Note: the PDK is modified. The flow below ran on IHP SG13G2 with a modified .lib file, in which the cells' delays, pin capacitances and power were randomly rescaled. The results are therefore not those of the original IHP SG13G2. The other PDK files (.lef, .gds, wire RC) are unchanged.

File: config.mk
export PLATFORM = ihp-sg13g2
export DESIGN_NAME = jpeg_dec_bs_preproc
export DESIGN_NICKNAME = d
export VERILOG_FILES = /design/src/rtl/jpeg_dec_bs_preproc.sv
export SDC_FILE = /design/constraint.sdc
export NUM_CORES = 1
export LEC_CHECK = 0
export BUFFER_PORTS_ARGS = -buffer_cell sg13g2_buf_4
export CORE_UTILIZATION = 47
export DETAILED_ROUTE_END_ITERATION = 10
export LIB_FILES = /design/modified/sg13g2_stdcell_typ_1p20V_25C.lib
export PLACE_DENSITY = 0.68
export SYNTH_ARGS = -nofsm -noshare
export SYNTH_HDL_FRONTEND = slang
export SYNTH_SLANG_ARGS = --single-unit
File: constraint.sdc
create_clock -name HCLK -period 1.2 [get_ports HCLK]
set_input_delay 0 -clock HCLK [delete_from_list [all_inputs] [get_ports HCLK]]
set_output_delay 0 -clock HCLK [all_outputs]
set_load 0.02 [all_outputs]
File: src/rtl/jpeg_dec_bs_preproc.sv
// jpeg_dec_bs_preproc
//   Bitstream pre-processor in front of the JPEG VLD. Entropy-coded bytes
//   arrive from the DMA. The block removes 0xFF00 byte stuffing and detects
//   RSTn and EOI markers. It packs the data MSB-first into PI_W-bit words and
//   holds them in a show-ahead FIFO. Each FIFO entry carries a marker tag.
//
//   Optional feature (macro JPEG_DEC_RST_SEQ_CHK_EN):
//     When the macro is defined, the block checks that RSTn indices come in
//     the order 0..7 and wraps back to 0. A mismatch sets ERR_INFO[2].
//     When it is undefined, there is no index register and ERR_INFO[2] is 0.
//
//   Handshake: a byte is consumed on every cycle with BS_EN=1. The source
//   must stop within one cycle of BS_AFULL rising. A word is popped on every
//   cycle with PI_REQ=1 and PI_EMPTY=0. PI_REQ is ignored while PI_EMPTY=1.
//   PI and the tag outputs show the head entry while PI_EMPTY=0.
//
//   dbg_state exposes the byte-parser state for observation only.
module jpeg_dec_bs_preproc #(
  parameter int PI_W       = 32,
  parameter int FIFO_DEPTH = 8,
  parameter int FIFO_AW    = 3,
  parameter int AFULL_TH   = 2
) (
  input  logic            HCLK,
  input  logic            HRESETn,
  input  logic            INIT,
  input  logic            BS_EN,
  input  logic [7:0]      BS_DAT,
  output logic            BS_AFULL,
  output logic            PI_EMPTY,
  input  logic            PI_REQ,
  output logic [PI_W-1:0] PI,
  output logic            PI_RST_MRK,
  output logic            PI_EOI_MRK,
  output logic [2:0]      ERR_INFO,
  output logic [1:0]      dbg_state
);

  localparam int NB = PI_W / 8;
  localparam int CW = (NB > 1) ? $clog2(NB) : 1;
  localparam logic [CW-1:0]      LAST_BYTE = CW'(NB - 1);
  localparam logic [FIFO_AW:0]   DEPTH_V   = (FIFO_AW + 1)'(FIFO_DEPTH);
  localparam logic [FIFO_AW:0]   AFULL_V   = (FIFO_AW + 1)'(AFULL_TH);

  typedef enum logic [1:0] {
    ST_DATA    = 2'd0,
    ST_FF_SEEN = 2'd1,
    ST_DONE    = 2'd2
  } state_t;

  // Parser, packer and FIFO control state
  state_t             state_q, state_d;
  logic [CW-1:0]      cnt_q, cnt_d;
  logic [PI_W-1:0]    pack_q, pack_d;   // unfilled bytes are kept at 0xFF
  logic [FIFO_AW:0]   wr_ptr_q, wr_ptr_d;
  logic [FIFO_AW:0]   rd_ptr_q, rd_ptr_d;
  logic               afull_q, afull_d;
  logic [2:0]         err_q, err_d;

  // FIFO storage: {eoi_tag, rst_tag, word}
  logic [PI_W+1:0]    fifo_mem [FIFO_DEPTH];

  logic               byte_vld;
  logic               do_append;
  logic [7:0]         app_byte;
  logic [PI_W-1:0]    appended;
  logic               push;
  logic [PI_W+1:0]    push_entry;
  logic               unk_err;
  logic               seq_err;
  logic [FIFO_AW:0]   count;
  logic               fifo_empty;
  logic               fifo_full;
  logic               pop;
  logic               push_ok;
  logic               ovf;
  logic [FIFO_AW:0]   count_d;
  logic [PI_W+1:0]    head;

  // Writes one byte into the packer slot selected by idx (slot 0 = MSB)
  function automatic logic [PI_W-1:0] place_byte(input logic [PI_W-1:0] w,
                                                 input logic [CW-1:0]   idx,
                                                 input logic [7:0]      b);
    logic [PI_W-1:0] r;
    r = w;
    for (int i = 0; i < NB; i++) begin
      if (idx == i[CW-1:0]) r[PI_W-1-8*i -: 8] = b;
    end
    return r;
  endfunction

`ifdef JPEG_DEC_RST_SEQ_CHK_EN
  logic [2:0] rst_idx_q, rst_idx_d;
`endif

  assign byte_vld = BS_EN & ~INIT;
  assign appended = place_byte(pack_q, cnt_q, app_byte);

  // Byte parser: destuffing, marker detection and word packing
  always_comb begin
    state_d    = state_q;
    cnt_d      = cnt_q;
    pack_d     = pack_q;
    do_append  = 1'b0;
    app_byte   = BS_DAT;
    push       = 1'b0;
    push_entry = {2'b00, pack_q};
    unk_err    = 1'b0;
    seq_err    = 1'b0;
`ifdef JPEG_DEC_RST_SEQ_CHK_EN
    rst_idx_d  = rst_idx_q;
`endif
    if (byte_vld) begin
      case (state_q)
        ST_DATA: begin
          if (BS_DAT == 8'hFF) state_d = ST_FF_SEEN;
          else                 do_append = 1'b1;
        end
        ST_FF_SEEN: begin
          if (BS_DAT == 8'h00) begin
            do_append = 1'b1;
            app_byte  = 8'hFF;
            state_d   = ST_DATA;
          end else if (BS_DAT == 8'hFF) begin
            state_d = ST_FF_SEEN;
          end else if (BS_DAT[7:3] == 5'b11010) begin
            // RSTn: flush the partial word (or an all-ones word) with the RST tag
            push       = 1'b1;
            push_entry = {2'b01, pack_q};
            pack_d     = '1;
            cnt_d      = '0;
            state_d    = ST_DATA;
`ifdef JPEG_DEC_RST_SEQ_CHK_EN
            seq_err    = (BS_DAT[2:0] != rst_idx_q);
            rst_idx_d  = BS_DAT[2:0] + 3'd1;
`endif
          end else if (BS_DAT == 8'hD9) begin
            push       = 1'b1;
            push_entry = {2'b10, pack_q};
            pack_d     = '1;
            cnt_d      = '0;
            state_d    = ST_DONE;
          end else begin
            unk_err = 1'b1;
            state_d = ST_DATA;
          end
        end
        default: ;
      endcase
    end
    if (do_append) begin
      if (cnt_q == LAST_BYTE) begin
        push       = 1'b1;
        push_entry = {2'b00, appended};
        pack_d     = '1;
        cnt_d      = '0;
      end else begin
        pack_d = appended;
        cnt_d  = cnt_q + 1'b1;
      end
    end
    if (INIT) begin
      state_d = ST_DATA;
      cnt_d   = '0;
      pack_d  = '1;
`ifdef JPEG_DEC_RST_SEQ_CHK_EN
      rst_idx_d = 3'd0;
`endif
    end
  end

  assign count      = wr_ptr_q - rd_ptr_q;
  assign fifo_empty = (count == '0);
  assign fifo_full  = (count == DEPTH_V);
  assign pop        = PI_REQ & ~fifo_empty & ~INIT;
  assign push_ok    = push & (~fifo_full | pop);
  assign ovf        = push & fifo_full & ~pop;

  // FIFO pointers, almost-full flag and sticky error flags
  always_comb begin
    wr_ptr_d = wr_ptr_q + {{FIFO_AW{1'b0}}, push_ok};
    rd_ptr_d = rd_ptr_q + {{FIFO_AW{1'b0}}, pop};
    count_d  = wr_ptr_d - rd_ptr_d;
    afull_d  = ((DEPTH_V - count_d) <= AFULL_V);
    err_d    = err_q | {seq_err, ovf, unk_err};
    if (INIT) begin
      wr_ptr_d = '0;
      rd_ptr_d = '0;
      afull_d  = 1'b0;
      err_d    = '0;
    end
  end

  // State registers with asynchronous reset
  always_ff @(posedge HCLK or negedge HRESETn) begin
    if (!HRESETn) begin
      state_q  <= ST_DATA;
      cnt_q    <= '0;
      pack_q   <= '1;
      wr_ptr_q <= '0;
      rd_ptr_q <= '0;
      afull_q  <= 1'b0;
      err_q    <= '0;
    end else begin
      state_q  <= state_d;
      cnt_q    <= cnt_d;
      pack_q   <= pack_d;
      wr_ptr_q <= wr_ptr_d;
      rd_ptr_q <= rd_ptr_d;
      afull_q  <= afull_d;
      err_q    <= err_d;
    end
  end

`ifdef JPEG_DEC_RST_SEQ_CHK_EN
  // Expected RST index register
  always_ff @(posedge HCLK or negedge HRESETn) begin
    if (!HRESETn) rst_idx_q <= 3'd0;
    else          rst_idx_q <= rst_idx_d;
  end
`endif

  // FIFO storage write; contents need no reset because the outputs are gated by empty
  always_ff @(posedge HCLK) begin
    if (push_ok && !INIT) fifo_mem[wr_ptr_q[FIFO_AW-1:0]] <= push_entry;
  end

  assign head       = fifo_mem[rd_ptr_q[FIFO_AW-1:0]];
  assign PI_EMPTY   = fifo_empty;
  assign PI         = fifo_empty ? '0 : head[PI_W-1:0];
  assign PI_RST_MRK = ~fifo_empty & head[PI_W];
  assign PI_EOI_MRK = ~fifo_empty & head[PI_W+1];
  assign BS_AFULL   = afull_q;
  assign ERR_INFO   = err_q;
  assign dbg_state  = state_q;

endmodule

File: ihp-sg13g2_excerpts/config.mk
# Some lines of ihp-sg13g2/config.mk
# The design's config.mk overrides what is set with ?=.
export DONT_USE_CELLS += \
sg13g2_lgcp_1 \
sg13g2_sighold \
sg13g2_slgcp_1 \
sg13g2_dfrbp_2
export IO_PLACER_V ?= Metal2
export IO_PLACER_H ?= Metal3
export MIN_ROUTING_LAYER    ?= Metal2
export MAX_ROUTING_LAYER    ?= Metal5
File: ihp-sg13g2_excerpts/tech.lef
# Some lines of ihp-sg13g2/lef/sg13g2_tech.lef
LAYER Metal1
  TYPE ROUTING ;
  DIRECTION HORIZONTAL ;
  PITCH 0.42 ;
  WIDTH 0.16 ;
END Metal1
LAYER Metal2
  TYPE ROUTING ;
  DIRECTION VERTICAL ;
  PITCH 0.48 ;
  WIDTH 0.20 ;
END Metal2
LAYER Metal3
  TYPE ROUTING ;
  DIRECTION HORIZONTAL ;
  PITCH 0.42 ;
  WIDTH 0.20 ;
END Metal3
LAYER Metal4
  TYPE ROUTING ;
  DIRECTION VERTICAL ;
  PITCH 0.48 ;
  WIDTH 0.20 ;
END Metal4
LAYER Metal5
  TYPE ROUTING ;
  DIRECTION HORIZONTAL ;
  PITCH 0.42 ;
  WIDTH 0.20 ;
END Metal5
# Some lines of ihp-sg13g2/lef/sg13g2_stdcell.lef
SITE CoreSite
  CLASS CORE ;
  SIZE 0.48 BY 3.78 ;
END CoreSite
File: ihp-sg13g2_excerpts/setRC.tcl
# Some lines of ihp-sg13g2/setRC.tcl
# Resistance in kohm and capacitance in pF, per um of wire. Final timing uses extracted values instead.
set_layer_rc -layer Metal2 -resistance 2.53519E-03 -capacitance 1.69121E-04
set_layer_rc -layer Metal3 -resistance 1.54329E-03 -capacitance 1.82832E-04
set_layer_rc -layer Metal4 -resistance 6.31424E-04 -capacitance 1.66454E-04
set_layer_rc -layer Metal5 -resistance 6.84051E-04 -capacitance 8.57431E-05
set_wire_rc -signal -resistance 2.07259E-03 -capacitance 1.73072E-04
set_wire_rc -clock -resistance 2.48603E-03 -capacitance 1.44812E-04
File: ihp-sg13g2_excerpts/modified/cells.lib
/* modified .lib (not the original values) */
/* An excerpt, not the whole library; the values are the modified ones that the flow read. Cells:
   for some kinds of gate, the type with the most total area after synthesis (run 1). It also covers
   part of the worst setup path after synthesis (run 1). Delay tables are given for some arcs of
   that path, cut to the rows and columns near its slews and loads. Of an arc's conditions, only
   those that set its delay on the path are kept. The other tables are samples, cut to their first
   index points. Other cells, attributes and tables are omitted. */
/* /design/modified/sg13g2_stdcell_typ_1p20V_25C.lib (modified) */
library (sg13g2_stdcell_typ_1p20V_25C) {
  delay_model : table_lookup;
  capacitive_load_unit (1,pf);
  leakage_power_unit : "1pW";
  time_unit : "1ns";
  voltage_unit : "1V";
  nom_voltage : 1.2;
  power_lut_template (POWER_7x7ds1) {
    variable_1 : input_transition_time;
    variable_2 : total_output_net_capacitance;
  }
  lu_table_template (TIMING_DELAY_7x7ds1) {
    variable_1 : input_net_transition;
    variable_2 : total_output_net_capacitance;
  }
  power_lut_template (passive_POWER_7x1ds1) {
    variable_1 : input_transition_time;
  }
  cell (sg13g2_a21o_1) {
    area : 12.7008;
    pin (X) {
      direction : "output";
      function : "((A1*A2)+B1)";
      max_capacitance : 0.3;
      timing () {
        related_pin : "A2";
        timing_sense : positive_unate;
        timing_type : combinational;
        when : "!B1";
        cell_fall (TIMING_DELAY_7x7ds1) {
          index_1 ("0.0186, 0.0966");
          index_2 ("0.001, 0.0234, 0.039");
          values ( \
            "0.0744092, 0.122124, 0.148898", \
            "0.097535, 0.145737, 0.172464" \
          );
        }
      }
    }
    pin (A1) {
      direction : "input";
      capacitance : 0.00369591;
    }
    pin (A2) {
      direction : "input";
      capacitance : 0.00381798;
    }
    pin (B1) {
      direction : "input";
      capacitance : 0.00357902;
    }
  }
  cell (sg13g2_a21oi_1) {
    area : 9.072;
    cell_leakage_power : 222.085;
    pin (Y) {
      direction : "output";
      function : "!((A1*A2)+B1)";
      max_capacitance : 0.3;
    }
    pin (A1) {
      direction : "input";
      capacitance : 0.00409893;
    }
    pin (A2) {
      direction : "input";
      capacitance : 0.00414731;
    }
    pin (B1) {
      direction : "input";
      capacitance : 0.00391447;
    }
  }
  cell (sg13g2_and2_1) {
    area : 9.072;
    cell_leakage_power : 185.774;
    pin (X) {
      direction : "output";
      function : "(A*B)";
      max_capacitance : 0.3;
      timing () {
        related_pin : "A";
        timing_sense : positive_unate;
        timing_type : combinational;
        cell_rise (TIMING_DELAY_7x7ds1) {
          index_1 ("0.0186, 0.0966, 0.174");
          index_2 ("0.001, 0.0234, 0.039");
          values ( \
            "0.0503861, 0.102662, 0.135877", \
            "0.0748503, 0.127866, 0.161023", \
            "0.0909044, 0.144548, 0.177876" \
          );
        }
      }
    }
    pin (A) {
      direction : "input";
      capacitance : 0.00325448;
    }
    pin (B) {
      direction : "input";
      capacitance : 0.00324623;
    }
  }
  cell (sg13g2_buf_1) {
    area : 7.2576;
    cell_leakage_power : 162.166;
    pin (X) {
      direction : "output";
      function : "A";
      max_capacitance : 0.3;
    }
    pin (A) {
      direction : "input";
      capacitance : 0.00303294;
    }
  }
  cell (sg13g2_buf_2) {
    area : 9.072;
    pin (X) {
      direction : "output";
      function : "A";
      max_capacitance : 0.6;
      timing () {
        related_pin : "A";
        timing_sense : positive_unate;
        timing_type : combinational;
        cell_rise (TIMING_DELAY_7x7ds1) {
          index_1 ("0.0186, 0.0966");
          index_2 ("0.001, 0.0468, 0.078");
          values ( \
            "0.0342017, 0.0769832, 0.10368", \
            "0.0570401, 0.100481, 0.127148" \
          );
        }
      }
    }
    pin (A) {
      direction : "input";
      capacitance : 0.00350981;
    }
  }
  cell (sg13g2_dfrbpq_1) {
    area : 48.9888;
    cell_leakage_power : 673.881;
    pin (Q) {
      direction : "output";
      function : "IQ";
      max_capacitance : 0.3;
      timing () {
        related_pin : "CLK";
        timing_sense : non_unate;
        timing_type : rising_edge;
        cell_rise (TIMING_DELAY_7x7ds1) {
          index_1 ("0.0186, 0.0966, 0.174");
          index_2 ("0.001, 0.0234");
          values ( \
            "0.0859716, 0.121856", \
            "0.106636, 0.142836", \
            "0.120754, 0.156888" \
          );
        }
      }
    }
    pin (CLK) {
      direction : "input";
      capacitance : 0.00282507;
      internal_power () {
        rise_power (passive_POWER_7x1ds1) {
          index_1 ("0.0186, 0.0966, 0.174");
          values ( \
            "0.0104945, 0.0101275, 0.0101526" \
          );
        }
      }
    }
    pin (D) {
      direction : "input";
      capacitance : 0.00144801;
    }
    pin (RESET_B) {
      direction : "input";
      capacitance : 0.00518839;
    }
    ff (IQ,IQN) {
      clear : "RESET_B'";
      clocked_on : "CLK";
      next_state : "D";
    }
  }
  cell (sg13g2_inv_1) {
    area : 5.4432;
    cell_leakage_power : 115.926;
    pin (Y) {
      direction : "output";
      function : "!(A)";
      max_capacitance : 0.3;
      timing () {
        related_pin : "A";
        timing_sense : negative_unate;
        timing_type : combinational;
        cell_fall (TIMING_DELAY_7x7ds1) {
          index_1 ("0.0186, 0.0966");
          index_2 ("0.001, 0.0234");
          values ( \
            "0.0151117, 0.0548326", \
            "0.03016, 0.089566" \
          );
        }
      }
    }
    pin (A) {
      direction : "input";
      capacitance : 0.00312552;
    }
  }
  cell (sg13g2_mux4_1) {
    area : 38.1024;
    cell_leakage_power : 916.001;
    pin (X) {
      direction : "output";
      function : "(A0*(!S0*!S1))+(A1*(S0*!S1))+(A2*(!S0*S1))+(A3*(S0*S1))";
      max_capacitance : 0.3;
      timing () {
        related_pin : "A0";
        timing_sense : positive_unate;
        timing_type : combinational;
        cell_rise (TIMING_DELAY_7x7ds1) {
          index_1 ("0.0186, 0.0966, 0.174");
          index_2 ("0.001, 0.0234, 0.039");
          values ( \
            "0.0769961, 0.121618, 0.1468", \
            "0.0954498, 0.140147, 0.165338", \
            "0.110882, 0.15611, 0.181313" \
          );
        }
      }
      internal_power () {
        related_pin : "S1";
        rise_power (POWER_7x7ds1) {
          index_1 ("0.0186, 0.0966, 0.174");
          index_2 ("0.001, 0.0234, 0.039");
          values ( \
            "0.0107085, 0.0111394, 0.0112052", \
            "0.011131, 0.0116529, 0.0116871", \
            "0.0115226, 0.0119173, 0.012021" \
          );
        }
      }
    }
    pin (A0) {
      direction : "input";
      capacitance : 0.00364494;
    }
    pin (A1) {
      direction : "input";
      capacitance : 0.00361526;
    }
    pin (A2) {
      direction : "input";
      capacitance : 0.00364318;
    }
    pin (A3) {
      direction : "input";
      capacitance : 0.00372408;
    }
    pin (S0) {
      direction : "input";
      capacitance : 0.0108059;
    }
    pin (S1) {
      direction : "input";
      capacitance : 0.00657365;
    }
  }
  cell (sg13g2_nand2_1) {
    area : 7.2576;
    cell_leakage_power : 203.926;
    pin (Y) {
      direction : "output";
      function : "!(A*B)";
      max_capacitance : 0.3;
    }
    pin (A) {
      direction : "input";
      capacitance : 0.00375171;
    }
    pin (B) {
      direction : "input";
      capacitance : 0.00387156;
    }
  }
  cell (sg13g2_nand3_1) {
    area : 9.072;
    pin (Y) {
      direction : "output";
      function : "!(A*B*C)";
      max_capacitance : 0.3;
      timing () {
        related_pin : "C";
        timing_sense : negative_unate;
        timing_type : combinational;
        cell_fall (TIMING_DELAY_7x7ds1) {
          index_1 ("0.0966, 0.174, 0.3294");
          index_2 ("0.001, 0.0234, 0.039");
          values ( \
            "0.0646565, 0.174535, 0.247409", \
            "0.0779134, 0.195143, 0.268977", \
            "0.0961342, 0.230435, 0.308522" \
          );
        }
      }
    }
    pin (A) {
      direction : "input";
      capacitance : 0.0037437;
    }
    pin (B) {
      direction : "input";
      capacitance : 0.00391234;
    }
    pin (C) {
      direction : "input";
      capacitance : 0.00387292;
    }
  }
  cell (sg13g2_nor2_1) {
    area : 7.2576;
    cell_leakage_power : 131.019;
    pin (Y) {
      direction : "output";
      function : "!(A+B)";
      max_capacitance : 0.3;
      timing () {
        related_pin : "A";
        timing_sense : negative_unate;
        timing_type : combinational;
        cell_rise (TIMING_DELAY_7x7ds1) {
          index_1 ("0.0186, 0.0966");
          index_2 ("0.001, 0.0234");
          values ( \
            "0.0264272, 0.108938", \
            "0.0413347, 0.128545" \
          );
        }
      }
    }
    pin (A) {
      direction : "input";
      capacitance : 0.003588;
    }
    pin (B) {
      direction : "input";
      capacitance : 0.00344449;
    }
  }
  cell (sg13g2_o21ai_1) {
    area : 9.072;
    cell_leakage_power : 222.886;
    pin (Y) {
      direction : "output";
      function : "!((A1+A2)*B1)";
      max_capacitance : 0.3;
      timing () {
        related_pin : "A1";
        timing_sense : negative_unate;
        timing_type : combinational;
        cell_rise (TIMING_DELAY_7x7ds1) {
          index_1 ("0.0186, 0.0966, 0.174");
          index_2 ("0.001, 0.0234, 0.039");
          values ( \
            "0.0608258, 0.203501, 0.301195", \
            "0.086767, 0.232989, 0.330942", \
            "0.103634, 0.258226, 0.356537" \
          );
        }
      }
      internal_power () {
        related_pin : "B1";
        rise_power (POWER_7x7ds1) {
          index_1 ("0.0186, 0.0966");
          index_2 ("0.001, 0.0234");
          values ( \
            "0.00269278, 0.00350936", \
            "0.00244892, 0.00313407" \
          );
        }
      }
    }
    pin (A1) {
      direction : "input";
      capacitance : 0.00316926;
    }
    pin (A2) {
      direction : "input";
      capacitance : 0.00314016;
    }
    pin (B1) {
      direction : "input";
      capacitance : 0.00301705;
    }
  }
  cell (sg13g2_or2_1) {
    area : 9.072;
    cell_leakage_power : 164.3;
    pin (X) {
      direction : "output";
      function : "(A+B)";
      max_capacitance : 0.3;
      timing () {
        related_pin : "A";
        timing_sense : positive_unate;
        timing_type : combinational;
        cell_rise (TIMING_DELAY_7x7ds1) {
          index_1 ("0.0186, 0.0966");
          index_2 ("0.001, 0.0234, 0.039");
          values ( \
            "0.030438, 0.0660641, 0.089518", \
            "0.0505064, 0.0864151, 0.109898" \
          );
        }
      }
    }
    pin (A) {
      direction : "input";
      capacitance : 0.00316;
    }
    pin (B) {
      direction : "input";
      capacitance : 0.00294031;
    }
  }
  cell (sg13g2_tiehi) {
    area : 7.2576;
    cell_leakage_power : 103.938;
    pin (L_HI) {
      direction : "output";
      function : "1";
    }
  }
  cell (sg13g2_xnor2_1) {
    area : 14.5152;
    cell_leakage_power : 424.592;
    pin (Y) {
      direction : "output";
      function : "!(A^B)";
      max_capacitance : 0.3;
      timing () {
        related_pin : "B";
        timing_sense : non_unate;
        timing_type : combinational;
        cell_rise (TIMING_DELAY_7x7ds1) {
          index_1 ("0.0186, 0.0966");
          index_2 ("0.001, 0.0234");
          values ( \
            "0.0381834, 0.14597", \
            "0.0611057, 0.175141" \
          );
        }
      }
    }
    pin (A) {
      direction : "input";
      capacitance : 0.00764563;
    }
    pin (B) {
      direction : "input";
      capacitance : 0.0069201;
    }
  }
}
Results with the modified .lib:
; After elaboration in Yosys (flattened, before gate mapping)
; Memories as Yosys holds them, arrays and structs flattened.
; Cells that the tools add are included.
; W data, S select, Z words.
[op_classes]
n_addsub = 6
n_mul = 0
div_mod_pow = 0
order_cmp = 1
eq_ne = 11
shift = 0
mux = 66
n_bitwise = 14
reduce_logical = 13
[op_table]
columns = cell, n
row1 = $mux W32, 10
row2 = $mux W34, 8
row3 = $mux W8, 7
row4 = $mux W2, 16
row5 = $mux W1, 20
row6 = $eq A8 B8 Y1 const B, 2
row7 = $ne A3 B3 Y1 const B, 3
row8 = $reduce_bool A3 Y1, 3
row9 = $add A4 B1 Y4, 2
row10 = $and A1 B1 Y1, 8
row11 = $logic_not A8 Y1, 1
row12 = $mux W4, 2
row13 = $sub A4 B4 Y4, 2
row14 = $eq A5 B5 Y1 const B, 1
row15 = $reduce_and A5 Y1, 1
row16 = $eq A2 B1 Y1 const B, 2
row17 = $eq A2 B2 Y1 const B, 2
row18 = $eq A4 B4 Y1 const B, 1
row19 = $le A4 B2 Y1 const B, 1
row20 = $logic_not A2 Y1, 2
row21 = $logic_not A4 Y1, 1
row22 = $not A1 Y1, 4
row23 = $pmux W2 S2, 1
row24 = $reduce_bool A4 Y1, 1
row25 = other kinds (10), 10
[totals]
reg_bits = 48
latch_bits = 0
ram_bits = 272
rom_bits = 0
input_bits = 13
word_cells = 119
n_memories = 1
[memory_table]
columns = name, words, width, read_ports, rd_ports_with_merged_regs, write_ports, line
row1 = fifo_mem, 8, 34, 1, 0, 1, 61  ; logic [PI_W+1:0] fifo_mem [FIFO_DEPTH];

; Longest topological paths before layout
; Gate-level depths: netlist (run 1).
[depth]
depth_word = 15
mapped_depth = 13

; Least setup slack after synthesis (run 1)
; Ideal clock, no wire load.
[synth_timing]
path_kind = register to register
start = reg wr_ptr_q[2]
end = reg afull_q (netlist: BS_AFULL)
t_arrival_ns = 1.117
path_slack_ns = 0.011
path_stages_with_launch = 12
n_path_buf = 2
period_less_slack_ns = 1.189
path_cell_list = dfrbpq_1 > buf_2 > inv_1 > a221oi_1 > a21o_1 > buf_2 > nand3_1 > xnor2_1 > xnor2_1 > nand3_1 > a21o_1 > a221oi_1
[synth_between]
elab_chain_cells = 12
word_cells_on_any_way = 15
classes_between = 5 x add/sub / 1 x order compare / 1 x eq/ne / 1 x mux / 6 x bitwise / 1 x reduce/logical
[synth_lines]
columns = item, line
row1 = "start, declared", 55  ; logic [FIFO_AW:0] wr_ptr_q, wr_ptr_d;
row2 = "start signal, assigned", 208  ; wr_ptr_q <= wr_ptr_d;
row3 = $sub A4 B4 Y4, 172  ; assign count = wr_ptr_q - rd_ptr_q;
row4 = $logic_not A4 Y1, 173  ; assign fifo_empty = (count == '0);
row5 = $not A1 Y1, 175  ; assign pop = PI_REQ & ~fifo_empty & ~INIT;
row6 = $and A1 B1 Y1 (2 in a row), 175
row7 = $or A1 B1 Y1, 176  ; assign push_ok = push & (~fifo_full | pop);
row8 = $and A1 B1 Y1, 176
row9 = $add A4 B1 Y4, 181  ; wr_ptr_d = wr_ptr_q + {{FIFO_AW{1'b0}}, push_ok};
row10 = $sub A4 B4 Y4 *, 183  ; count_d = wr_ptr_d - rd_ptr_d;
row11 = $sub A4 B4 Y4 *, 184  ; afull_d = ((DEPTH_V - count_d) <= AFULL_V);
row12 = $le A4 B2 Y1 *, 184
row13 = $mux W1 *, 186  ; if (INIT) begin
row14 = net afull_d, 57  ; logic afull_q, afull_d;
row15 = "end signal, assigned", 210  ; afull_q <= afull_d;
row16 = "end, declared", 57
; Mark *: on every way through the listed nets, which the timed path passes. The rest lies on a longest branch.
; A chain may end at the register's enable or synchronous reset.

; Worst setup path after layout (run 1)
[layout_timing]
start = reg rd_ptr_q[1]
end = reg afull_q (netlist: BS_AFULL)
[layout_between]
elab_chain_cells = 12
word_cells_on_any_way = 15
classes_between = 5 x add/sub / 1 x order compare / 1 x eq/ne / 1 x mux / 6 x bitwise / 1 x reduce/logical
[layout_lines]
columns = item, line
row1 = "start, declared", 56  ; logic [FIFO_AW:0] rd_ptr_q, rd_ptr_d;
row2 = "start signal, assigned", 209  ; rd_ptr_q <= rd_ptr_d;
row3 = $sub A4 B4 Y4, 172
row4 = $logic_not A4 Y1, 173
row5 = $not A1 Y1, 175
row6 = $and A1 B1 Y1 (2 in a row), 175
row7 = $or A1 B1 Y1, 176
row8 = $and A1 B1 Y1, 176
row9 = $add A4 B1 Y4, 181
row10 = $sub A4 B4 Y4 *, 183
row11 = $sub A4 B4 Y4 *, 184
row12 = $le A4 B2 Y1 *, 184
row13 = $mux W1 *, 186
row14 = net afull_d, 57
; Marks and branches as above.

; Cells and area after synthesis (run 1), for the excerpt's cell types
[synth_cell_usage]
columns = cell, n, total_area_um2
row1 = dfrbpq_1, 319, 15627.4
row2 = o21ai_1, 313, 2839.5
row3 = mux4_1, 68, 2591.0
row4 = nand2_1, 321, 2329.7
row5 = buf_1, 115, 834.6
row6 = a21oi_1, 46, 417.3
row7 = nor2_1, 52, 377.4
row8 = buf_2, 23, 208.7
row9 = nand3_1, 20, 181.4
row10 = xnor2_1, 10, 145.2
row11 = a21o_1, 10, 127.0
row12 = and2_1, 11, 99.8
row13 = or2_1, 10, 90.7
row14 = inv_1, 11, 59.9
row15 = tiehi, 1, 7.3
row16 = other types (17), 99, 1070.5
row17 = all cells, 1429, 27007.3

; Cell delays on the worst setup path before layout (run 1)
; Ideal clock, no wire load.
[synth_path_start]
path_kind = register to register
launch_clock_arrival_ns = 0.0000
[synth_path_arcs]
columns = cell, pins, edge_in_out, input_slew_ns, fanout, output_load_pF, cell_delay_ns
row1 = dfrbpq_1, CLK -> Q, rise -> rise, 0.0000, 1, 0.0036, 0.0852
row2 = buf_2, A -> X, rise -> rise, 0.0149, 10, 0.0402, 0.0696
row3 = inv_1, A -> Y, rise -> fall, 0.0556, 4, 0.0191, 0.0618
row4 = a221oi_1, A1 -> Y, fall -> rise, 0.0526, 2, 0.0079, 0.1341
row5 = a21o_1, A2 -> X, rise -> rise, 0.1240, 1, 0.0036, 0.0997
row6 = buf_2, A -> X, rise -> rise, 0.0238, 9, 0.0339, 0.0665
row7 = nand3_1, B -> Y, rise -> fall, 0.0482, 2, 0.0138, 0.1109
row8 = xnor2_1, B -> Y, fall -> fall, 0.1115, 1, 0.0069, 0.1074
row9 = xnor2_1, B -> Y, fall -> rise, 0.0584, 4, 0.0142, 0.1155
row10 = nand3_1, C -> Y, rise -> fall, 0.1224, 1, 0.0038, 0.0829
row11 = a21o_1, A2 -> X, fall -> fall, 0.0546, 1, 0.0040, 0.0916
row12 = a221oi_1, A2 -> Y, fall -> rise, 0.0228, 1, 0.0014, 0.0919
[synth_path_end]
t_arrival_ns = 1.1170
required_time_ns = 1.1278
path_slack_ns = 0.0108

Results with the modified .lib:
==> impl_metrics.sql, run 1 <==
INSERT INTO impl_metrics (metric_group, metric, value, unit) VALUES
('job', 'max_cap_violations', '0', ''),
('route', 'detailroute.via_count', '11047', ''),
('power', 'switching_share', '0.171', ''),
('logic_synthesis', 'yosys-top-cells-area', 'sg13g2_dfrbpq_1 (58%), sg13g2_o21ai_1 (11%), sg13g2_mux4_1 (9.6%), sg13g2_nand2_1 (8.6%), sg13g2_buf_1 (3.1%)', ''),
('grt', 'gr-total-overflow', '0', ''),
('timing', 'setup_repair_after_global_routing_missed_its_margin', 'true', ''),
('floorplanning', 'io-pin-count', '54', ''),
('timing', 'finalCritPeriodShare', '0.992', ''),
('power', 'ratio_of_total_power_to_cell_area', '748', 'nW/µm²'),
('placement', 'post-place-ws', '-0.0182', 'ns'),
('timing', 'max_slew_margin', '0.893', ''),
('power', 'largest_voltage_drop_on_the_vdd_net', '12.0', 'mV'),
('clocking', 'cts-buffers-inserted', '49', ''),
('logic_synthesis', 'syn_inst', '1429', ''),
('logic_synthesis', 'yosys_warnings', '1', ''),
('route', 'drt_first_iter_violations', '574', ''),
('route', 'routed_wirelength', '49500', 'µm'),
('placement', 'numPlacedInstances', '1816', ''),
('layout', 'most_frequent_standard_cell_in_the_layout_excluding_fill_and_tap_cells', 'sg13g2_nand2_1', ''),
('power', 'share_clk_of_total_power', '0.341', ''),
('route', 'wl_per_cell', '25.9', 'µm'),
('timing', 'layout_min_cycle_time', '1.19', 'ns'),
('clocking', 'tritoncts_clock_tree', 'built', ''),
('floorplanning', 'tapCellCount', '0', ''),
('layout', 'most-common-layout-cells', 'sg13g2_nand2_1 (318), sg13g2_dfrbpq_1 (313), sg13g2_o21ai_1 (313)', ''),
('logic_synthesis', 'mappedNetlistArea', '27000', 'µm²'),
('logic_synthesis', 'ys_ff_latch', '319', ''),
('grt', 'grt_pass1_vias', '11391', ''),
('setup_path', 'timing.setup.critical_path_class', 'flip-flop to flip-flop', ''),
('clocking', 'clock_tree_root', 'sg13g2_buf_8', ''),
('setup_path', 'critPathMaxFanout', '6', ''),
('floorplanning', 'fp.dieW', '275', 'µm'),
('clocking', 'cts.path.max_buffers', '3', ''),
('floorplanning', 'floorplan.initialDensity', '0.474', ''),
('timing', 'slew_violations', '0', ''),
('layout', 'nNetsFinal', '1926', ''),
('clocking', 'skew_pair_late_insertion_delay', '0.19', 'ns'),
('placement', 'globalplace.congestion', '0.484', ''),
('timing', 'setup_violations', '0', ''),
('timing', 'max_freq', '840', 'MHz'),
('power', 'power.share.combinational', '0.072', ''),
('floorplanning', 'y_dimension_of_the_die', '275', 'µm'),
('clocking', 'clock_net_sink_count', '319', ''),
('layout', 'areaGrowthSynthToFinish', '22.8', '%'),
('layout', 'post_layout_utilization_of_the_core', '0.582', ''),
('logic_synthesis', 'seq_area_frac_synth', '0.579', ''),
('timing', 'finClkSkew', '0.00671', 'ns'),
('floorplanning', 'fp.coreArea', '56900', 'µm²'),
('floorplanning', 'die_area', '75500', 'µm²'),
('clocking', 'cts.reportedPaths.clkPinSlew', '0.02', 'ns'),
('layout', 'instances_no_fill', '1912', ''),
('route', 'drc', '0', ''),
('worst_hold_path', 'hold_path_class', 'primary input to flip-flop', ''),
('layout', 'multi_input_comb_area', '10200', 'µm²'),
('timing', 'worst_pin_slew', '0.268', 'ns'),
('layout', 'n_diodes', '0', ''),
('setup_path', 'worstSetupStartpointType', 'flip-flop', ''),
('power', 'leakagePower', '2940', 'nW'),
('route', 'detail-route-antenna-nets', '0', ''),
('layout', 'fill_count', '2919', ''),
('grt', 'maximum_number_of_pins_on_one_net_before_global_route_repair', '9', ''),
('power', 'seqPwrFrac', '0.587', ''),
('timing', 'hold-worst-slack', '0.133', 'ns'),
('timing', 'hold_viol', '0', ''),
('logic_synthesis', 'yosys.cell_types.count', '32', ''),
('status', 'status', 'complete, no violations', ''),
('setup_path', 'cp_data_required_time', '1.31', 'ns'),
('layout', 'post_route_cells_drive_above_1_share', '0.117', ''),
('setup_path', 'worstPathArrival', '1.31', 'ns'),
('power', 'fin_total_pwr', '0.0248', 'W'),
('placement', 'dp_hpwl', '37300', 'µm');
final timing paths:
| check | from | to | slack (ns) | cells past startpoint |
|---|---|---|---|---|
| worst max-delay path | rd_ptr_q[1] | BS_AFULL | 0.009 | 11 |
| worst min-delay path | INIT | dbg_state[0] | 0.13 | 3 |
| worst max register to register | rd_ptr_q[1] | BS_AFULL | 0.009 | 11 |
| worst min register to register | pack_q[7] | pack_q[7] | 0.16 | 1 |
| max in group asynchronous | HRESETn | pack_q[18] | 0.77 | 4 |
| min in group asynchronous | HRESETn | rd_ptr_q[0] | 0.16 | 2 |
Yosys cell counts:
cell type	count
sg13g2_nor2b_1	41
sg13g2_tielo	1
sg13g2_nand4_1	7
sg13g2_o21ai_1	313
sg13g2_buf_2	23
sg13g2_nor2_2	2
sg13g2_nand3b_1	1
sg13g2_and2_1	11
sg13g2_inv_1	11
sg13g2_or3_1	4
sg13g2_buf_4	9
sg13g2_or2_1	10
sg13g2_or4_1	1
sg13g2_xor2_1	5
sg13g2_nor4_1	3
sg13g2_nor3_1	7
sg13g2_a21oi_1	46
sg13g2_tiehi	1
sg13g2_nand2b_1	7
sg13g2_a22oi_1	1
sg13g2_dfrbpq_1	319
sg13g2_mux2_1	1
sg13g2_a221oi_1	4
sg13g2_a21oi_2	1
sg13g2_buf_1	115
sg13g2_nand2_1	321
sg13g2_nand3_1	20
sg13g2_mux4_1	68
sg13g2_xnor2_1	10
sg13g2_nor2_1	52
sg13g2_and3_1	4
sg13g2_a21o_1	10
state kept, by name (all words and copies together), names as in the netlist:
register and count:
BS_AFULL 1, ERR_INFO 2, cnt_q 2, dbg_state 2
fifo_mem 272, pack_q 32, rd_ptr_q 4, wr_ptr_q 4
worst max-delay path: stages, from the launching register on:
cell and delay [ns]:
sg13g2_dfrbpq_2 0.12, sg13g2_xnor2_1 0.10, sg13g2_nand4_1 0.14, sg13g2_nor2_1 0.09, sg13g2_nand3_1 0.11, sg13g2_buf_2 0.09, sg13g2_buf_1 0.05, sg13g2_a221oi_1 0.14
sg13g2_a21o_1 0.08, sg13g2_or3_1 0.05, sg13g2_o21ai_1 0.05, sg13g2_a221oi_1 0.11
area by class of cell:
| cell class | count | area share |
|---|---|---|
| multi-input cells | 950 | 0.308 |
| tie cells | 273 | 0.0598 |
| repair buffers | 309 | 0.0978 |
| inverters | 11 | 0.00181 |
| clock buffers | 50 | 0.0613 |
| flip-flops and latches | 319 | 0.472 |
what timing repair did:
item / in CTS / in global routing
endpoints found under the hold margin: 32 / 0
setup buffers: 3 / 29
gates resized for setup: 20 / 44
pin swaps: 7 / 25
hold buffers: 14 / 0
setup endpoints to repair: 58 / 254
logic make-up (layout without fill, tap and decap cells):
logic type             count (synthesis)  after routing  share of synthesized area
AND/OR/NAND/NOR                      491            491                      0.142
XOR/XNOR                              15             15                    0.00806
AO/OA/AOI/OAI                        375            375                      0.128
other                                  2            273                   0.000537
multiplexers                          69             69                     0.0966
buffers and inverters                158            370                     0.0457
flip-flops                           319            319                      0.579
metal layers:
metal   share of wire  wire length (µm)  track usage  up-vias
Metal2           0.54             26900        0.207     4995
Metal1              -                 -            -     5909
Metal5       0.000081                 4            0        -
Metal4          0.017               866     0.000679        2
Metal3           0.44             21700        0.137      141
through the flow:
stage	cell area, µm²	setup TNS, ns
global placement	30400	0
finish	33200	0
global route	33200	-1.12
CTS	32800	0
floorplan	29000	0
detailed placement	30400	-0.179
power by group through the flow:
stage                     clock network, W  registers [W]  logic [W]
after floorplan                          0         0.0146    0.00144
after global placement                   0         0.0146    0.00172
after detailed placement                 0         0.0146    0.00173
after CTS                          0.00854         0.0146    0.00177
after global routing               0.00891         0.0146    0.00195
final                              0.00846         0.0146    0.00179
Note: power is estimated with default switching activity, not from simulation.
==> inputs of run 2 (changes only) <==
Settings changed: PLACE_DENSITY 0.68 to 0.66.
Clock period 1.2 ns to 1.5 ns, I/O delays scaled along.
Results with the modified .lib:
==> run 2 against run 1 <==
- critical path depth up 2
- worst setup slack gained 0.11 ns
- core utilization down 1.5 points
- critical path type is now primary input to flip-flop
- largest cell class unchanged
==> impl_metrics.sql, run 2 (synthesis gave the netlist of run 1 again) <==
INSERT INTO impl_metrics (metric_group, metric, value, unit) VALUES
('route', 'detailroute.via_count', '10924', ''),
('setup_path', 'path_depth', '13', ''),
('timing', 'final_setup_tns', '0', 'ns'),
('setup_path', 'critical_path.reg2reg.endpoint', 'fifo_mem[0][29]', ''),
('setup_path', 'critPathMaxFanout', '8', ''),
('timing', 'setup_repair_after_global_routing_missed_its_margin', 'false', ''),
('grt', 'grt_util_metal2', '0.206', ''),
('setup_path', 'timing.setup.critical_path_class', 'primary input to flip-flop', ''),
('floorplanning', 'placement_rows', '63', ''),
('route', 'wl_per_cell', '26.9', 'µm'),
('layout', 'most-common-layout-cells', 'sg13g2_nand2_1 (321), sg13g2_dfrbpq_1 (319), sg13g2_o21ai_1 (313)', ''),
('layout', 'most_frequent_standard_cell_in_the_layout_excluding_fill_and_tap_cells', 'sg13g2_nand2_1', ''),
('grt', 'grt_antenna_before_repair', '0', ''),
('setup_path', 'timing.critical_path.slowest_stage_cell', 'sg13g2_dlygate4sd3_1', ''),
('layout', 'largest_reg_flops', '272', ''),
('setup_path', 'worstSetupStartpointType', 'primary input', ''),
('grt', 'maximum_number_of_pins_on_one_net_before_global_route_repair', '9', ''),
('clocking', 'cts-buffers-inserted', '49', ''),
('layout', 'post_route_cells_drive_above_1_share', '0.0704', ''),
('route', 'detail_route.vias_per_cell', '5.87', ''),
('setup_path', 'crit_path_cells', 'dlygate4sd3_1 > buf_4 > or2_1 > o21ai_1 > nand4_1 > buf_1 > and2_1 > nor2_2 > nand4_1 > buf_4 > buf_1 > buf_1 > o21ai_1', ''),
('route', 'metal3RoutedLength', '22900', 'µm'),
('grt', 'top_usage_layer', 'Metal2', ''),
('floorplanning', 'fp.dieW', '275', 'µm'),
('clocking', 'skew_pair_late_insertion_delay', '0.19', 'ns'),
('timing', 'layout_min_cycle_time', '1.38', 'ns'),
('layout', 'n_diodes', '0', ''),
('grt', 'grt_first_pass_wirelength', '78000', 'µm'),
('clocking', 'cts.path.max_buffers', '3', ''),
('setup_path', 'critical_path.n_buffers_inverters', '6', ''),
('timing', 'max_freq', '725', 'MHz'),
('clocking', 'cts.reportedPaths.clkPinSlew', '0.02', 'ns'),
('grt', 'grt_use_metal3', '0.143', ''),
('route', 'route.metal4.wl', '766', 'µm'),
('floorplanning', 'y_dimension_of_the_die', '275', 'µm'),
('setup_path', 'crit_start', 'BS_DAT[2]', ''),
('clocking', 'clock_tree_root', 'sg13g2_buf_8', ''),
('setup_path', 'cpLargestDelayFamily', 'buffers and inverters', ''),
('layout', 'nNetsFinal', '1874', ''),
('grt', 'gr-usage-all-layers', '0.0858', ''),
('placement', 'io_buffer_count', '52', ''),
('timing', 'worst_pin_slew', '0.535', 'ns'),
('timing', 'setup_violations', '0', ''),
('setup_path', 'cpPeakStageDelay', '0.24', 'ns'),
('status', 'status', 'complete, no violations', ''),
('floorplanning', 'floorplan.initialDensity', '0.474', ''),
('timing', 'hold_viol', '0', ''),
('setup_path', 'cp_data_required_time', '1.62', 'ns'),
('route', 'routed_wirelength', '50000', 'µm'),
('clocking', 'clock_net_sink_count', '319', ''),
('timing', 'max_slew_margin', '0.787', ''),
('power', 'fin_total_pwr', '0.0198', 'W'),
('route', 'drt_pre_antenna_iters', '4', ''),
('floorplanning', 'tapCellCount', '0', ''),
('grt', 'gr-total-overflow', '0', ''),
('clocking', 'tritoncts_clock_tree', 'built', ''),
('timing', 'fanout_violations', '0', ''),
('timing', 'slew_violations', '0', ''),
('power', 'leakagePower', '3020', 'nW'),
('grt', 'use_metal4', '0', ''),
('power', 'ratio_of_total_power_to_cell_area', '614', 'nW/µm²'),
('worst_hold_path', 'hold_path_class', 'primary input to flip-flop', ''),
('layout', 'fill_count', '2957', ''),
('route', 'detail-route-antenna-nets', '0', ''),
('floorplanning', 'die_area', '75500', 'µm²'),
('layout', 'areaGrowthSynthToFinish', '19.6', '%'),
('floorplanning', 'io-pin-count', '54', ''),
('setup_path', 'cell_occurring_most_often_along_the_worst_timing_path', 'sg13g2_buf_1', ''),
('placement', 'globalplace.congestion', '0.475', ''),
('job', 'max_cap_violations', '0', ''),
('clocking', 'cts.htree.levels', '3', ''),
('floorplanning', 'fp.coreArea', '56900', 'µm²'),
('route', 'drc', '0', ''),
('setup_path', 'critical_path.reg2reg.startpoint', 'wr_ptr_q[1]', ''),
('route', 'drt_first_iter_violations', '468', ''),
('setup_path', 'cp_endpoint', 'fifo_mem[5][14]', ''),
('setup_path', 'r2r_cells', '11', ''),
('power', 'largest_voltage_drop_on_the_vdd_net', '11.0', 'mV'),
('timing', 'finalCritPeriodShare', '0.920', ''),
('placement', 'dp_hpwl', '37900', 'µm'),
('grt', 'grt_pass1_vias', '11449', ''),
('setup_path', 'r2r_slack', '0.14', 'ns'),
('setup_path', 'critPathCaptureType', 'flip-flop', ''),
('timing', 'finClkSkew', '0.00394', 'ns'),
('route', 'route.layer.metal2.wl', '26400', 'µm'),
('setup_path', 'worstPathArrival', '1.50', 'ns');
[run 2: changes by cell type in the layout (fill, tap and decap cells not counted), moves of 3 or more]
cell / change
sg13g2_buf_1: +22
sg13g2_buf_2: -37
sg13g2_buf_4: -29
sg13g2_buf_8: -6
sg13g2_dfrbpq_1: +6
sg13g2_dfrbpq_2: -6
sg13g2_nand2_1: +3
sg13g2_nand2_2: -3
sg13g2_nand2b_1: +3
sg13g2_nand2b_2: -3
[run 2: how the worst min path moves through the flow]
stage | startpoint | to | slack (ns) | depth (start not counted)
after detailed placement | INIT | ERR_INFO[1] | 0.10 | 2
after global placement | INIT | ERR_INFO[1] | 0.10 | 2
final | INIT | ERR_INFO[1] | 0.13 | 3
after floorplan | HRESETn | BS_AFULL | 0.05 | 0
after global routing | INIT | ERR_INFO[1] | 0.11 | 3
after CTS | INIT | ERR_INFO[1] | 0.11 | 3
[run 2: repair_timing]
item / in CTS / in global routing
hold buffers: 12 / 0
resized for setup: 0 / 3
setup endpoints to repair: 0 / 27
hold endpoints to repair: 31 / 0
setup buffers: 0 / 2
[run 2: worst register-to-register path: cells and delay by family (launching register included)]
kind | cells | stage delay [ns]
AOI/OAI and AO/OA | 1 | 0.04
DFF | 1 | 0.13
buffers and inverters | 2 | 0.31
and+or+nand+nor | 7 | 0.68
xor gates and xnor gates | 1 | 0.13
[run 2: report_power, final]
group	switching, W	internal [W]	total [W]
combinational	0.000589	0.000827	0.00142
sequential	0.000160	0.0115	0.0117
clock	0.00265	0.00412	0.00677
[run 2: per-stage QoR]
step | cell area (µm²) | cells | setup WS (ns) | hold slack [ns] | utilization
floorplan | 29000 | 1700 | 0.311 | 0.0534 | -
global placement | 30000 | 1796 | 0.101 | 0.101 | 0.528
detailed placement | 30000 | 1796 | 0.0791 | 0.101 | 0.528
CTS | 32300 | 1858 | 0.0120 | 0.108 | 0.567
global route | 32300 | 1860 | 0.0196 | 0.112 | 0.568
finish | 32300 | 1860 | 0.120 | 0.132 | 0.568
[run 2: layer usage]
metal,vias up,share of wire
Metal5,-,0
Metal4,0,0.015
Metal3,137,0.46
Metal2,4978,0.53
Metal1,5809,-
[run 2: final cells by class]
| cell class | count | area [µm²] | share of cell area |
|---|---|---|---|
| tie cells | 273 | 1980 | 0.0613 |
| flip-flops and latches | 319 | 15600 | 0.484 |
| clock buffers | 50 | 2030 | 0.0630 |
| repair buffers | 257 | 2470 | 0.0765 |
| multi-input cells | 950 | 10100 | 0.314 |
| inverters | 11 | 59.9 | 0.00185 |
==> inputs of run 3 (changes only) <==
Settings changed: PLACE_DENSITY 0.66 to 0.77.
Results with the modified .lib:
==> run 3 against run 2 <==
- non-clock buffer count is 8 higher
- first-iteration DRC count up 14%
- worst setup slack lost 0.030 ns
- global-route usage down 0.16 points
- count of clock-buffer cells in the layout is the same
- sequential share of layout area shrank 0.28 points
- wire length decreased by 1.6%
- hold slack lost 0.0082 ns
==> impl_metrics.sql, run 3 (synthesis gave the netlist of run 1 again) <==
INSERT INTO impl_metrics (metric_group, metric, value, unit) VALUES
('placement', 'globalplace.congestion', '0.485', ''),
('setup_path', 'worstSetupStartpointType', 'flip-flop', ''),
('clocking', 'skew_pair_late_insertion_delay', '0.20', 'ns'),
('setup_path', 'r2r_cells', '10', ''),
('floorplanning', 'fp.coreArea', '56900', 'µm²'),
('floorplanning', 'io-pin-count', '54', ''),
('timing', 'fanout_violations', '0', ''),
('setup_path', 'critical_path.reg2reg.endpoint', 'BS_AFULL', ''),
('grt', 'grt_first_pass_wirelength', '77500', 'µm'),
('worst_hold_path', 'whs_endpoint', 'wr_ptr_q[3]', ''),
('route', 'wl_per_cell', '26.3', 'µm'),
('setup_path', 'critical_path.reg2reg.startpoint', 'wr_ptr_q[1]', ''),
('grt', 'gr-usage-all-layers', '0.0843', ''),
('worst_hold_path', 'hold_path_class', 'primary input to flip-flop', ''),
('clocking', 'cts.htree.levels', '3', ''),
('route', 'detail-route-antenna-nets', '0', ''),
('placement', 'io_buffer_count', '52', ''),
('floorplanning', 'placement_rows', '63', ''),
('timing', 'final_setup_tns', '0', 'ns'),
('grt', 'gr-total-overflow', '0', ''),
('layout', 'largest_reg_flops', '272', ''),
('timing', 'hold_viol', '0', ''),
('grt', 'grt_antenna_before_repair', '0', ''),
('status', 'status', 'complete, no violations', ''),
('setup_path', 'cp_data_required_time', '1.50', 'ns'),
('placement', 'placedInstanceArea', '30200', 'µm²'),
('power', 'ratio_of_total_power_to_cell_area', '612', 'nW/µm²'),
('setup_path', 'r2r_slack', '0.11', 'ns'),
('clocking', 'cts.reportedPaths.clkPinSlew', '0.02', 'ns'),
('route', 'routed_wirelength', '49200', 'µm'),
('timing', 'layout_min_cycle_time', '1.41', 'ns'),
('placement', 'dp_hpwl', '37200', 'µm'),
('worst_hold_path', 'hold_depth', '3', ''),
('setup_path', 'critPathMaxFanout', '8', ''),
('timing', 'slew_violations', '0', ''),
('clocking', 'cts.path.max_buffers', '3', ''),
('floorplanning', 'fp.dieW', '275', 'µm'),
('setup_path', 'timing.setup.critical_path_class', 'flip-flop to output pin', ''),
('grt', 'grt_pass1_vias', '11386', ''),
('timing', 'setup_repair_after_global_routing_missed_its_margin', 'false', ''),
('setup_path', 'critPathCaptureType', 'output pin', ''),
('clocking', 'clock_net_sink_count', '319', ''),
('layout', 'most-common-layout-cells', 'sg13g2_nand2_1 (320), sg13g2_dfrbpq_1 (319), sg13g2_o21ai_1 (313)', ''),
('route', 'detail_route.vias_per_cell', '5.92', ''),
('floorplanning', 'tapCellCount', '0', ''),
('power', 'leakagePower', '3010', 'nW'),
('timing', 'finClkSkew', '0.00988', 'ns'),
('route', 'drt_pre_antenna_iters', '4', ''),
('route', 'drt_first_iter_violations', '533', ''),
('floorplanning', 'die_area', '75500', 'µm²'),
('clocking', 'tritoncts_clock_tree', 'built', ''),
('layout', 'n_diodes', '0', ''),
('floorplanning', 'y_dimension_of_the_die', '275', 'µm'),
('layout', 'nNetsFinal', '1882', ''),
('clocking', 'cts-buffers-inserted', '49', ''),
('setup_path', 'worstPathArrival', '1.41', 'ns'),
('job', 'max_cap_violations', '0', ''),
('grt', 'maximum_number_of_pins_on_one_net_before_global_route_repair', '9', ''),
('layout', 'areaGrowthSynthToFinish', '20.3', '%'),
('clocking', 'clock_tree_root', 'sg13g2_buf_8', ''),
('layout', 'post_route_cells_drive_above_1_share', '0.0846', ''),
('route', 'drc', '0', ''),
('timing', 'setup_violations', '0', ''),
('floorplanning', 'floorplan.initialDensity', '0.474', ''),
('timing', 'max_slew_margin', '0.750', ''),
('layout', 'final_cell_area', '32500', 'µm²'),
('timing', 'worst_pin_slew', '0.626', 'ns'),
('layout', 'most_frequent_standard_cell_in_the_layout_excluding_fill_and_tap_cells', 'sg13g2_nand2_1', ''),
('power', 'largest_voltage_drop_on_the_vdd_net', '19.4', 'mV'),
('route', 'detailroute.via_count', '11066', ''),
('timing', 'max_freq', '709', 'MHz'),
('worst_hold_path', 'min_from', 'INIT', ''),
('timing', 'finalCritPeriodShare', '0.940', '');
[run 3: layout make-up]
cell class	instances	area, µm²
clock buffers	50	2030
multi-input cells	950	10100
inverters	11	59.9
flip-flops and latches	319	15600
tie cells	273	1980
fillers	2894	24400
repair buffers	265	2660
[run 3: worst max path at each step]
stage                 startpoint              end  cells after the start
detailed placement   rd_ptr_q[1]         BS_AFULL                      9
CTS                  rd_ptr_q[0]           PI[21]                      8
global route        dbg_state[1]  fifo_mem[2][10]                     10
global placement    dbg_state[1]  fifo_mem[0][30]                     10
finish               wr_ptr_q[1]           PI[24]                      9
floorplan            wr_ptr_q[2]         BS_AFULL                     11
[run 3: power breakdown]
part	switching (W)	internal [W]
registers	0.000169	0.0115
logic	0.000626	0.000830
clock network	0.00264	0.00412
total	0.00344	0.0164
[run 3: through the flow]
step,std cells,hold slack (ns),power [W],setup WS [ns],util
after floorplan,1700,0.0534,0.0128,0.311,-
after global placement,1802,0.0927,0.0131,0.161,0.531
after detailed placement,1802,0.0965,0.0131,0.0652,0.531
after CTS,1864,0.0935,0.0199,0.00350,0.570
after global routing,1868,0.0911,0.0204,0.00151,0.571
final,1868,0.124,0.0199,0.0903,0.571
[run 3: worst max-delay path, cell delays in order, from the launching register on]
cell             delay [ns]
sg13g2_dfrbpq_1        0.15
sg13g2_buf_1           0.09
sg13g2_inv_1           0.08
sg13g2_a221oi_1        0.15
sg13g2_a21o_1          0.12
sg13g2_buf_1           0.12
sg13g2_inv_1           0.19
sg13g2_buf_8           0.10
sg13g2_nor2_1          0.13
sg13g2_buf_4           0.09
[run 3: repair_timing]
| item | 4_1_cts | 5_1_grt |
|---|---|---|
| endpoints found under the hold margin | 33 | 0 |
| endpoints found under the setup margin | 5 | 80 |
| hold buffers | 12 | 0 |
| setup buffers | 0 | 4 |
| resized for setup | 1 | 4 |
| pin swaps | 0 | 3 |
[run 3: metal layers]
layer | wire length (µm) | up-vias | global-route usage
Metal3 | 21300 | 170 | 0.132
Metal1 | - | 5824 | -
Metal2 | 27000 | 5070 | 0.213
Metal4 | 873 | 2 | 0.000170
Metal5 | 3 | - | 0
